===== src/rtl/grade_vector_tx_if.sv =====
// Beat stream from the vector table to the fetch side and result checker.
interface grade_vector_tx_if #(
  parameter int DATA_W = 32,
  parameter int ADDR_W = 5
);
  logic              tx_valid;
  logic              tx_ready;
  logic [DATA_W-1:0] tx_instr;
  logic [DATA_W-1:0] tx_expect;
  logic [ADDR_W-1:0] tx_seq;

  modport master (
    output tx_valid,
    output tx_instr,
    output tx_expect,
    output tx_seq,
    input  tx_ready
  );

  modport slave (
    input  tx_valid,
    input  tx_instr,
    input  tx_expect,
    input  tx_seq,
    output tx_ready
  );
endinterface


===== src/rtl/grade_vector_tx.sv =====
// Host-loaded test vector table streamed out beat by beat over a valid/ready handshake.
module grade_vector_tx #(
  parameter int DATA_W = 32,
  parameter int DEPTH  = 32,
  parameter int ADDR_W = 5
) (
  input  logic                 clk,
  input  logic                 reset,
  input  logic                 load_en,
  input  logic [ADDR_W-1:0]    load_addr,
  input  logic [DATA_W-1:0]    load_instr,
  input  logic [DATA_W-1:0]    load_expect,
  input  logic [ADDR_W:0]      vec_count,
  input  logic                 start,
  input  logic                 abort,
  grade_vector_tx_if.master    tx,
  output logic                 busy,
  output logic                 done,
  output logic [ADDR_W:0]      beats_sent
);

  typedef enum logic [1:0] {IDLE, RUN, DONE} state_t;

  localparam logic [ADDR_W:0]   DEPTH_W = (ADDR_W+1)'(DEPTH);
  localparam logic [ADDR_W:0]   CNT_ONE = (ADDR_W+1)'(1);
  localparam logic [ADDR_W-1:0] SEQ_ONE = ADDR_W'(1);

  state_t            state_q, state_d;
  logic              valid_q, valid_d;
  logic              busy_q, busy_d;
  logic              done_q, done_d;
  logic [DATA_W-1:0] instr_q, instr_d;
  logic [DATA_W-1:0] expect_q, expect_d;
  logic [ADDR_W-1:0] seq_q, seq_d;
  logic [ADDR_W:0]   count_q, count_d;
  logic [ADDR_W:0]   sent_q, sent_d;

  logic [DATA_W-1:0] instr_mem  [DEPTH];
  logic [DATA_W-1:0] expect_mem [DEPTH];

  logic              handshake;
  logic              last_beat;
  logic [ADDR_W:0]   clamped_count;
  logic [ADDR_W-1:0] next_seq;
  logic [DATA_W-1:0] first_instr;
  logic [DATA_W-1:0] first_expect;

  assign handshake     = valid_q & tx.tx_ready;
  assign last_beat     = ({1'b0, seq_q} == (count_q - CNT_ONE));
  assign clamped_count = (vec_count > DEPTH_W) ? DEPTH_W : vec_count;
  assign next_seq      = seq_q + SEQ_ONE;

  // A write to entry 0 in the start cycle must be what beat 0 carries.
  assign first_instr  = (load_en && load_addr == '0) ? load_instr  : instr_mem[0];
  assign first_expect = (load_en && load_addr == '0) ? load_expect : expect_mem[0];

  always_ff @(posedge clk) begin
    if (state_q == IDLE && load_en) begin
      instr_mem[load_addr]  <= load_instr;
      expect_mem[load_addr] <= load_expect;
    end
  end

  always_ff @(posedge clk or negedge reset) begin
    if (!reset) begin
      state_q  <= IDLE;
      valid_q  <= 1'b0;
      busy_q   <= 1'b0;
      done_q   <= 1'b0;
      instr_q  <= '0;
      expect_q <= '0;
      seq_q    <= '0;
      count_q  <= '0;
      sent_q   <= '0;
    end else begin
      state_q  <= state_d;
      valid_q  <= valid_d;
      busy_q   <= busy_d;
      done_q   <= done_d;
      instr_q  <= instr_d;
      expect_q <= expect_d;
      seq_q    <= seq_d;
      count_q  <= count_d;
      sent_q   <= sent_d;
    end
  end

  always_comb begin
    state_d  = state_q;
    valid_d  = valid_q;
    busy_d   = busy_q;
    done_d   = 1'b0;
    instr_d  = instr_q;
    expect_d = expect_q;
    seq_d    = seq_q;
    count_d  = count_q;
    sent_d   = sent_q;

    case (state_q)
      IDLE: begin
        if (start) begin
          sent_d = '0;
          if (clamped_count == '0) begin
            state_d = DONE;
            done_d  = 1'b1;
          end else begin
            state_d  = RUN;
            count_d  = clamped_count;
            valid_d  = 1'b1;
            busy_d   = 1'b1;
            seq_d    = '0;
            instr_d  = first_instr;
            expect_d = first_expect;
          end
        end
      end
      RUN: begin
        // A beat accepted in the abort cycle still counts.
        if (handshake) begin
          sent_d = sent_q + CNT_ONE;
        end
        if (abort) begin
          state_d = IDLE;
          valid_d = 1'b0;
          busy_d  = 1'b0;
        end else if (handshake) begin
          if (last_beat) begin
            state_d = DONE;
            valid_d = 1'b0;
            busy_d  = 1'b0;
            done_d  = 1'b1;
          end else begin
            seq_d    = next_seq;
            instr_d  = instr_mem[next_seq];
            expect_d = expect_mem[next_seq];
          end
        end
      end
      DONE: begin
        state_d = IDLE;
      end
      default: begin
        state_d = IDLE;
        valid_d = 1'b0;
        busy_d  = 1'b0;
      end
    endcase
  end

  assign tx.tx_valid  = valid_q;
  assign tx.tx_instr  = instr_q;
  assign tx.tx_expect = expect_q;
  assign tx.tx_seq    = seq_q;
  assign busy         = busy_q;
  assign done         = done_q;
  assign beats_sent   = sent_q;

endmodule


===== src/flat_wrapper.sv =====
// flat-port wrapper written by rule: the top's interface ports become plain ports
module grade_vector_tx_flat 
#(
  parameter int DATA_W = 32,
  parameter int DEPTH  = 32,
  parameter int ADDR_W = 5
)
  (clk, reset, load_en, load_addr, load_instr, load_expect, vec_count, start, abort, busy, done, beats_sent, tx_tx_valid, tx_tx_instr, tx_tx_expect, tx_tx_seq, tx_tx_ready);
  grade_vector_tx_if #(.DATA_W(DATA_W), .ADDR_W(ADDR_W)) tx_i ();
  input  logic clk;
  input  logic reset;
  input  logic load_en;
  input  logic [ADDR_W-1:0] load_addr;
  input  logic [DATA_W-1:0] load_instr;
  input  logic [DATA_W-1:0] load_expect;
  input  logic [ADDR_W:0] vec_count;
  input  logic start;
  input  logic abort;
  output logic busy;
  output logic done;
  output logic [ADDR_W:0] beats_sent;
  output wire logic [$bits(tx_i.tx_valid)-1:0] tx_tx_valid;
  output wire logic [$bits(tx_i.tx_instr)-1:0] tx_tx_instr;
  output wire logic [$bits(tx_i.tx_expect)-1:0] tx_tx_expect;
  output wire logic [$bits(tx_i.tx_seq)-1:0] tx_tx_seq;
  input wire logic [$bits(tx_i.tx_ready)-1:0] tx_tx_ready;
  assign tx_tx_valid = tx_i.tx_valid;
  assign tx_tx_instr = tx_i.tx_instr;
  assign tx_tx_expect = tx_i.tx_expect;
  assign tx_tx_seq = tx_i.tx_seq;
  assign tx_i.tx_ready = tx_tx_ready;
  grade_vector_tx #(.DATA_W(DATA_W), .DEPTH(DEPTH), .ADDR_W(ADDR_W)) u_core (.clk(clk), .reset(reset), .load_en(load_en), .load_addr(load_addr), .load_instr(load_instr), .load_expect(load_expect), .vec_count(vec_count), .start(start), .abort(abort), .tx(tx_i), .busy(busy), .done(done), .beats_sent(beats_sent));
endmodule

===== config.mk =====
export PLATFORM = ihp-sg13g2
export DESIGN_NAME = grade_vector_tx_flat
export DESIGN_NICKNAME = d
export VERILOG_FILES = /design/src/rtl/grade_vector_tx_if.sv /design/src/rtl/grade_vector_tx.sv /design/src/flat_wrapper.sv
export SDC_FILE = /design/constraint.sdc
export NUM_CORES = 2
export LEC_CHECK = 0
export CORE_MARGIN = 30
export CORE_UTILIZATION = 55
export DETAILED_ROUTE_END_ITERATION = 8
export DONT_BUFFER_PORTS = 1
export HOLD_SLACK_MARGIN = 0.05
export PLACE_DENSITY = 0.74
export RECOVER_POWER = 25
export SYNTH_ARGS = -nofsm -noshare
export SYNTH_HDL_FRONTEND = slang
export SYNTH_SLANG_ARGS = --single-unit

===== constraint.sdc =====
create_clock -name clk -period 4.6 [get_ports clk]
set_input_delay 0 -clock clk [delete_from_list [all_inputs] [get_ports clk]]
set_output_delay 0 -clock clk [all_outputs]
set_load 0.005 [all_outputs]

### Word level (Yosys, flattened, before mapping)

Memories as Yosys holds them, arrays and structs flattened.
Cells that the tools add are included.

| storage, ports and cells | value |
|---|---|
| bits of input ports | 81 |
| flip-flop bits (word level) | 85 |
| output and inout port bits | 78 |
| logic and storage cells | 82 |
| memories kept | 2 |
| memory bits (writable) | 2,048 |

Memories:

| memory | depth | width | rd ports | clocked after memory_dff | write ports | RTL line | source |
|---|---|---|---|---|---|---|---|
| u_core.expect_mem | 32 | 32 | 2 | 0 | 1 | grade_vector_tx.sv:39 | `logic [DATA_W-1:0] expect_mem [DEPTH];` |
| u_core.instr_mem | 32 | 32 | 2 | 0 | 1 | grade_vector_tx.sv:38 | `logic [DATA_W-1:0] instr_mem [DEPTH];` |

| cells by class | value |
|---|---|
| bitwise logic cells | 3 |
| order comparisons | 1 |
| reductions and logical operators | 11 |
| mux-type cells | 44 |
| add/subtract/negate cells | 3 |
| equal/unequal tests | 10 |

Operators with widths:

| cell | count |
|---|---|
| $mux W32 | 12 |
| $pmux W32 S2 | 2 |
| $mux W5 | 5 |
| $mux W6 | 3 |
| $mux W1 | 12 |
| $pmux W6 S2 | 1 |
| $mux W2 | 5 |
| $pmux W5 S2 | 1 |
| $reduce_and A3 Y1 | 3 |
| $ne A2 B2 Y1 const B | 4 |
| $add A6 B1 Y6 const B | 1 |
| $eq A5 B6 Y1 | 1 |
| $gt A6 B6 Y1 const B | 1 |
| $logic_not A6 Y1 | 1 |
| $ne A3 B2 Y1 const B | 2 |
| $reduce_and A6 Y1 | 1 |
| $sub A6 B1 Y6 const B | 1 |
| $add A5 B1 Y5 const B | 1 |
| $logic_not A5 Y1 | 1 |
| $reduce_and A5 Y1 | 1 |
| $pmux W2 S2 | 1 |
| $pmux W1 S3 | 1 |
| $eq A2 B1 Y1 const B | 1 |
| $eq A2 B2 Y1 const B | 1 |
| other kinds (7) | 9 |

### Longest topological paths before layout

| logic depth | value |
|---|---|
| depth after elaboration | 6 |
| gate-level depth with buffers | 11 |
| depth with buffers taken out | 6 |

### Least setup slack after synthesis

OpenSTA, ideal clock, no wires.

| timing | value |
|---|---|
| kind | flip-flop to flip-flop |
| start | register u_core.seq_q[1], in the netlist u_core.tx.tx_seq[1] |
| end | register u_core.expect_q[17], in the netlist u_core.tx.tx_expect[17] |
| slack | 3.102 ns |
| path buffers | 4 |
| cell stages (with the launch flop) | 10 |
| required time | 4.478 ns |
| arrival time | 1.376 ns |
| clock period less this slack | 1.498 ns |
| setup time | 0.122 ns |
| path through | dfrbpq_1 -> buf_2 -> buf_4 -> buf_4 -> buf_2 -> mux4_1 -> mux2_1 -> a22oi_1 -> nand4_1 -> mux2_1 |

| between the ends | value |
|---|---|
| word-level cells in the longest chain between the ends | 6 |
| elaborated cells on any way between the ends | 9 |
| those cells by class | add/sub: 1; eq/ne: 2; mux: 4; reduce/logical: 1; memory: 1 |

RTL lines:

| item | RTL line | source |
|---|---|---|
| from (decl) | grade_vector_tx.sv:34 | `logic [ADDR_W-1:0] seq_q, seq_d;` |
| from (signal assigned) | grade_vector_tx.sv:82 | `seq_q <= seq_d;` |
| $add A5 B1 Y5 | grade_vector_tx.sv:51 | `assign next_seq = seq_q + SEQ_ONE;` |
| $mem_v2 Z32 W32 | n/a |  |
| $mux W32 | grade_vector_tx.sv:127 | `if (last_beat) begin` |
| $mux W32 | grade_vector_tx.sv:126 | `end else if (handshake) begin` |
| $mux W32 | grade_vector_tx.sv:122 | `if (abort) begin` |
| $pmux W32 S2 | grade_vector_tx.sv:99 | `case (state_q)` |
| to (signal assigned) | grade_vector_tx.sv:81 | `expect_q <= expect_d;` |
| to (decl) | grade_vector_tx.sv:33 | `logic [DATA_W-1:0] expect_q, expect_d;` |

Parallel ways exist; a longest one is shown, timed or not. The select of a mux whose other input is x is not followed.
A chain may end at the register's enable or synchronous reset.

### Final worst setup path

| timing | value |
|---|---|
| start | register u_core.state_q[1] |
| end | memory u_core.expect_mem[30][14] |

| between the ends | value |
|---|---|
| word-level cells in the longest chain between the ends | 4 |

RTL lines:

| item | RTL line | source |
|---|---|---|
| from (decl) | grade_vector_tx.sv:28 | `state_t state_q, state_d;` |
| from (signal assigned) | grade_vector_tx.sv:76 | `state_q <= state_d;` |
| $logic_not A2 Y1 | grade_vector_tx.sv:58 | `if (state_q == IDLE && load_en) begin` |
| $logic_and A1 B1 Y1 | grade_vector_tx.sv:58 |  |
| $mux W1 | grade_vector_tx.sv:58 |  |
| $mux W1 (not written as such) | grade_vector_tx.sv:60 | `expect_mem[load_addr] <= load_expect;` |
| to (decl) | grade_vector_tx.sv:39 |  |

No other way between the ends.

==> impl_metrics.ini <==
[outcome]
status = finished with violations
violations = fanout limit

[sta]
hold_violations = 0
clock.fmax_ghz = 0.264
setup_viol = 0
rsz0062_at_grt = no
max-slew-margin-rel = 0.362
drv_slew = 0
drv_fanout = 2
fin_crit_sh = 0.823
clock_skew_ns = 0.0164
tns_ns = 0
period_needed_ns = 3.79
worst_slew_pin_slew_ns = 1.60

[floorplan]
num_tap_cells = 0
fp.dieW_um = 634
rows = 151
core_area_um2 = 327000
boundaryPins = 159
fp.dieH_um = 634
start_util = 0.554
dieArea_um2 = 402000

[hold_path]
hold_path.class = input pin to flip-flop

[routing]
wl_metal2_um = 193000
wire_per_inst_um = 41.3
wl_metal4_um = 6190
route.metal3.wl_um = 179000
via_per_inst = 6.37
postRouteWirelength_um = 378000
vias = 58400
drc = 0
ant_nets = 0
dr.first_iter.drc_count = 2969
dr.pass1.iters = 4

[layout]
drive_above_1_share = 0.0501
seqCellArea_um2 = 104000
multi_input_area_um2 = 68100
area_growth_pct = 18.1
fill_cells = 13900
design_area_um2 = 214000
nNetsFinal = 9209

[global_routing]
gr-total-overflow = 0
antenna_found_initial = 9
grt_pass1_vias = 61900
grt_first_pass_wirelength_um = 527000
grt_max_degree = 34
grt_usage = 0.113

[place]
gp_congestion = 0.482
place_area_um2 = 193000
dpl.hpwl_um = 259000
io_buffers = 0

[worst_setup_path]
cp-end-kind = flip-flop
required_ns = 4.94
worstSetupPathType = flip-flop to flip-flop
cp_max_fo = 8
critical_path_arrival_ns = 4.13
critPathLaunchType = flip-flop

[synth]
synth_area_leaders = dfrbpq_1 (58%), mux2_1 (24%), mux4_1 (10%)
synthCells = 6372
synth_area_per_cell_um2 = 28.5
yosysUniqueCellTypes = 36
synth-seq-cells = 2133
synth_area_um2 = 181000
synth_largest_area_cell = dfrbpq_1
yosysSeqAreaShare = 0.576
synth.top_cell.area_share = 0.576
synthFlopType = dfrbpq_1
ys_warn_count = 1

[pwr]
swShare = 0.195
p_sw_uw = 12600
power_density_nw_per_um2 = 302
comb_power_share = 0.195
power.leakage_uw = 8.74
clkPwrFrac = 0.278
pwr-share-seq = 0.528
ir_drop_mv = 11.9
total_power_uw = 64700
p_int_uw = 52100

[clocking]
cts_post_setup_buffers_inserted = 0
ctsRootBufferMaster = buf_16
clk_latency_ns = 0.47
cts_tree = built
cts_sinks = 2133
clkTransAtPathRegs_ns = 0.02
cts_buffers = 348
clockBufferDepth = 4
ctsHtreeMaxLevel = 6

[run]
max_cap_violations = 0
-- metal layers --
layer,track usage,share of wire,vias to the layer above
Metal5,0.000249,0.0011,-
Metal4,0.00116,0.016,20
Metal3,0.196,0.47,851
Metal2,0.261,0.51,28300
Metal1,-,-,29300
-- worst max-delay path: stages (launching register included) --
cell and delay [ns]:
dfrbpq_1 0.22, nor2_1 0.52, nand2_1 0.14, nor2_1 0.17
dlygate4sd3_1 0.44, nand2_1 0.16, nor2_1 0.80, buf_2 0.42
buf_2 0.21, buf_1 0.33, mux2_1 0.24
-- cell families after synthesis --
kind of cell | after synthesis | synth area share
xor+xnor | 6 | 0.000480
other cells | 1 | 0.0000400
flops | 2133 | 0.576
buf+inv | 759 | 0.0479
simple gates | 370 | 0.0184
compound gates | 196 | 0.0113
mux | 2907 | 0.346
-- cell usage in the layout (no fill, tap or decap), drive strengths merged --
| cell type | count |
|---|---|
| o21ai | 36 |
| or2 | 3 |
| nand2b | 77 |
| nor4 | 5 |
| mux2 | 2411 |
| buf | 1384 |
| a221oi | 2 |
| a21o | 3 |
| dfrbpq | 2133 |
| dlygate4sd3 | 105 |
| nand2 | 77 |
| tiehi | 2048 |
| xnor2 | 4 |
| mux4 | 496 |
| or3 | 3 |
| inv | 11 |
| nor3 | 8 |
| nor2b | 13 |
| or4 | 2 |
| xor2 | 2 |
| nand3 | 111 |
| and3 | 3 |
| antennanp | 11 |
| and4 | 2 |
| nand4 | 16 |
| and2 | 7 |
| a21oi | 21 |
| nand3b | 4 |
| a22oi | 134 |
| nor2 | 39 |
-- synth_stat cells (all sizes together) (4+ instances only) --
library cell / number
nand2b: 77
dfrbpq: 2133
mux2: 2411
xnor2: 4
o21ai: 36
buf: 748
a21oi: 21
nand2: 77
nor3: 8
mux4: 496
nor2b: 13
nand4: 16
and2: 7
inv: 11
nor4: 5
a22oi: 134
nand3: 111
nand3b: 4
nor2: 39
-- area by class of cell --
class / count / area share
antenna: 11 / 0.000280
clock buffer: 382 / 0.0809
multi-input combinational: 3479 / 0.318
tie: 2048 / 0.0694
sequential: 2133 / 0.488
inverter: 11 / 0.000280
timing repair buffer: 1107 / 0.0428
-- flip-flops by register name, indices dropped and copies added, names as in the netlist, 2 cells and up --
| register | flops |
|---|---|
| u_core.beats_sent | 6 |
| u_core.instr_mem | 1024 |
| u_core.expect_mem | 1024 |
| u_core.tx.tx_instr | 32 |
| u_core.count_q | 6 |
| u_core.state_q | 2 |
| u_core.tx.tx_expect | 32 |
| u_core.tx.tx_seq | 5 |
-- per-stage QoR --
| step | cells | hold WS [ns] | worst slack (ns) | util |
|---|---|---|---|---|
| global route | 9160 | 0.0510 | 0.612 | 0.654 |
| CTS | 8814 | 0.0557 | 1.25 | 0.646 |
| detailed placement | 8334 | 0.110 | 1.28 | 0.588 |
| floorplan | 8419 | 0.0970 | 3.10 | - |
| global placement | 8334 | 0.109 | 1.30 | 0.588 |
| finish | 9171 | 0.181 | 0.814 | 0.654 |
-- final timing paths --
| check | start | endpoint | slack (ns) | cells after the start |
|---|---|---|---|---|
| hold reg to reg | u_core.expect_mem[30][3]$_DFFE_PP_ | u_core.expect_mem[30][3]$_DFFE_PP_ | 0.31 | 1 |
| min in group asynchronous | reset | u_core.tx.tx_instr[27]$_DFFE_PN0P_ | 0.45 | 2 |
| setup / recovery | u_core.state_q[1]$_DFFE_PN0P_ | u_core.expect_mem[30][14]$_DFFE_PP_ | 0.81 | 10 |
| hold / removal | load_instr[21] | u_core.instr_mem[15][21]$_DFFE_PP_ | 0.18 | 3 |
| setup reg to reg | u_core.state_q[1]$_DFFE_PN0P_ | u_core.expect_mem[30][14]$_DFFE_PP_ | 0.81 | 10 |
| max in group asynchronous | reset | u_core.done$_DFF_PN0_ | 2.61 | 8 |
-- power by group through the flow --
stage / sequential [uW] / clock [uW] / combinational [uW]
floorplan: 33400 / 0 / 10500
global placement: 34200 / 0 / 11900
detailed placement: 34300 / 0 / 12100
CTS: 34100 / 17900 / 12400
global route: 34500 / 18600 / 13300
finish: 34100 / 18000 / 12600
-- what timing repair did --
item	in CTS	in global routing
gates resized for setup	0	0
hold endpoints to repair	2173	11
hold buffers	98	7
Power figures use the tool's default switching activity.
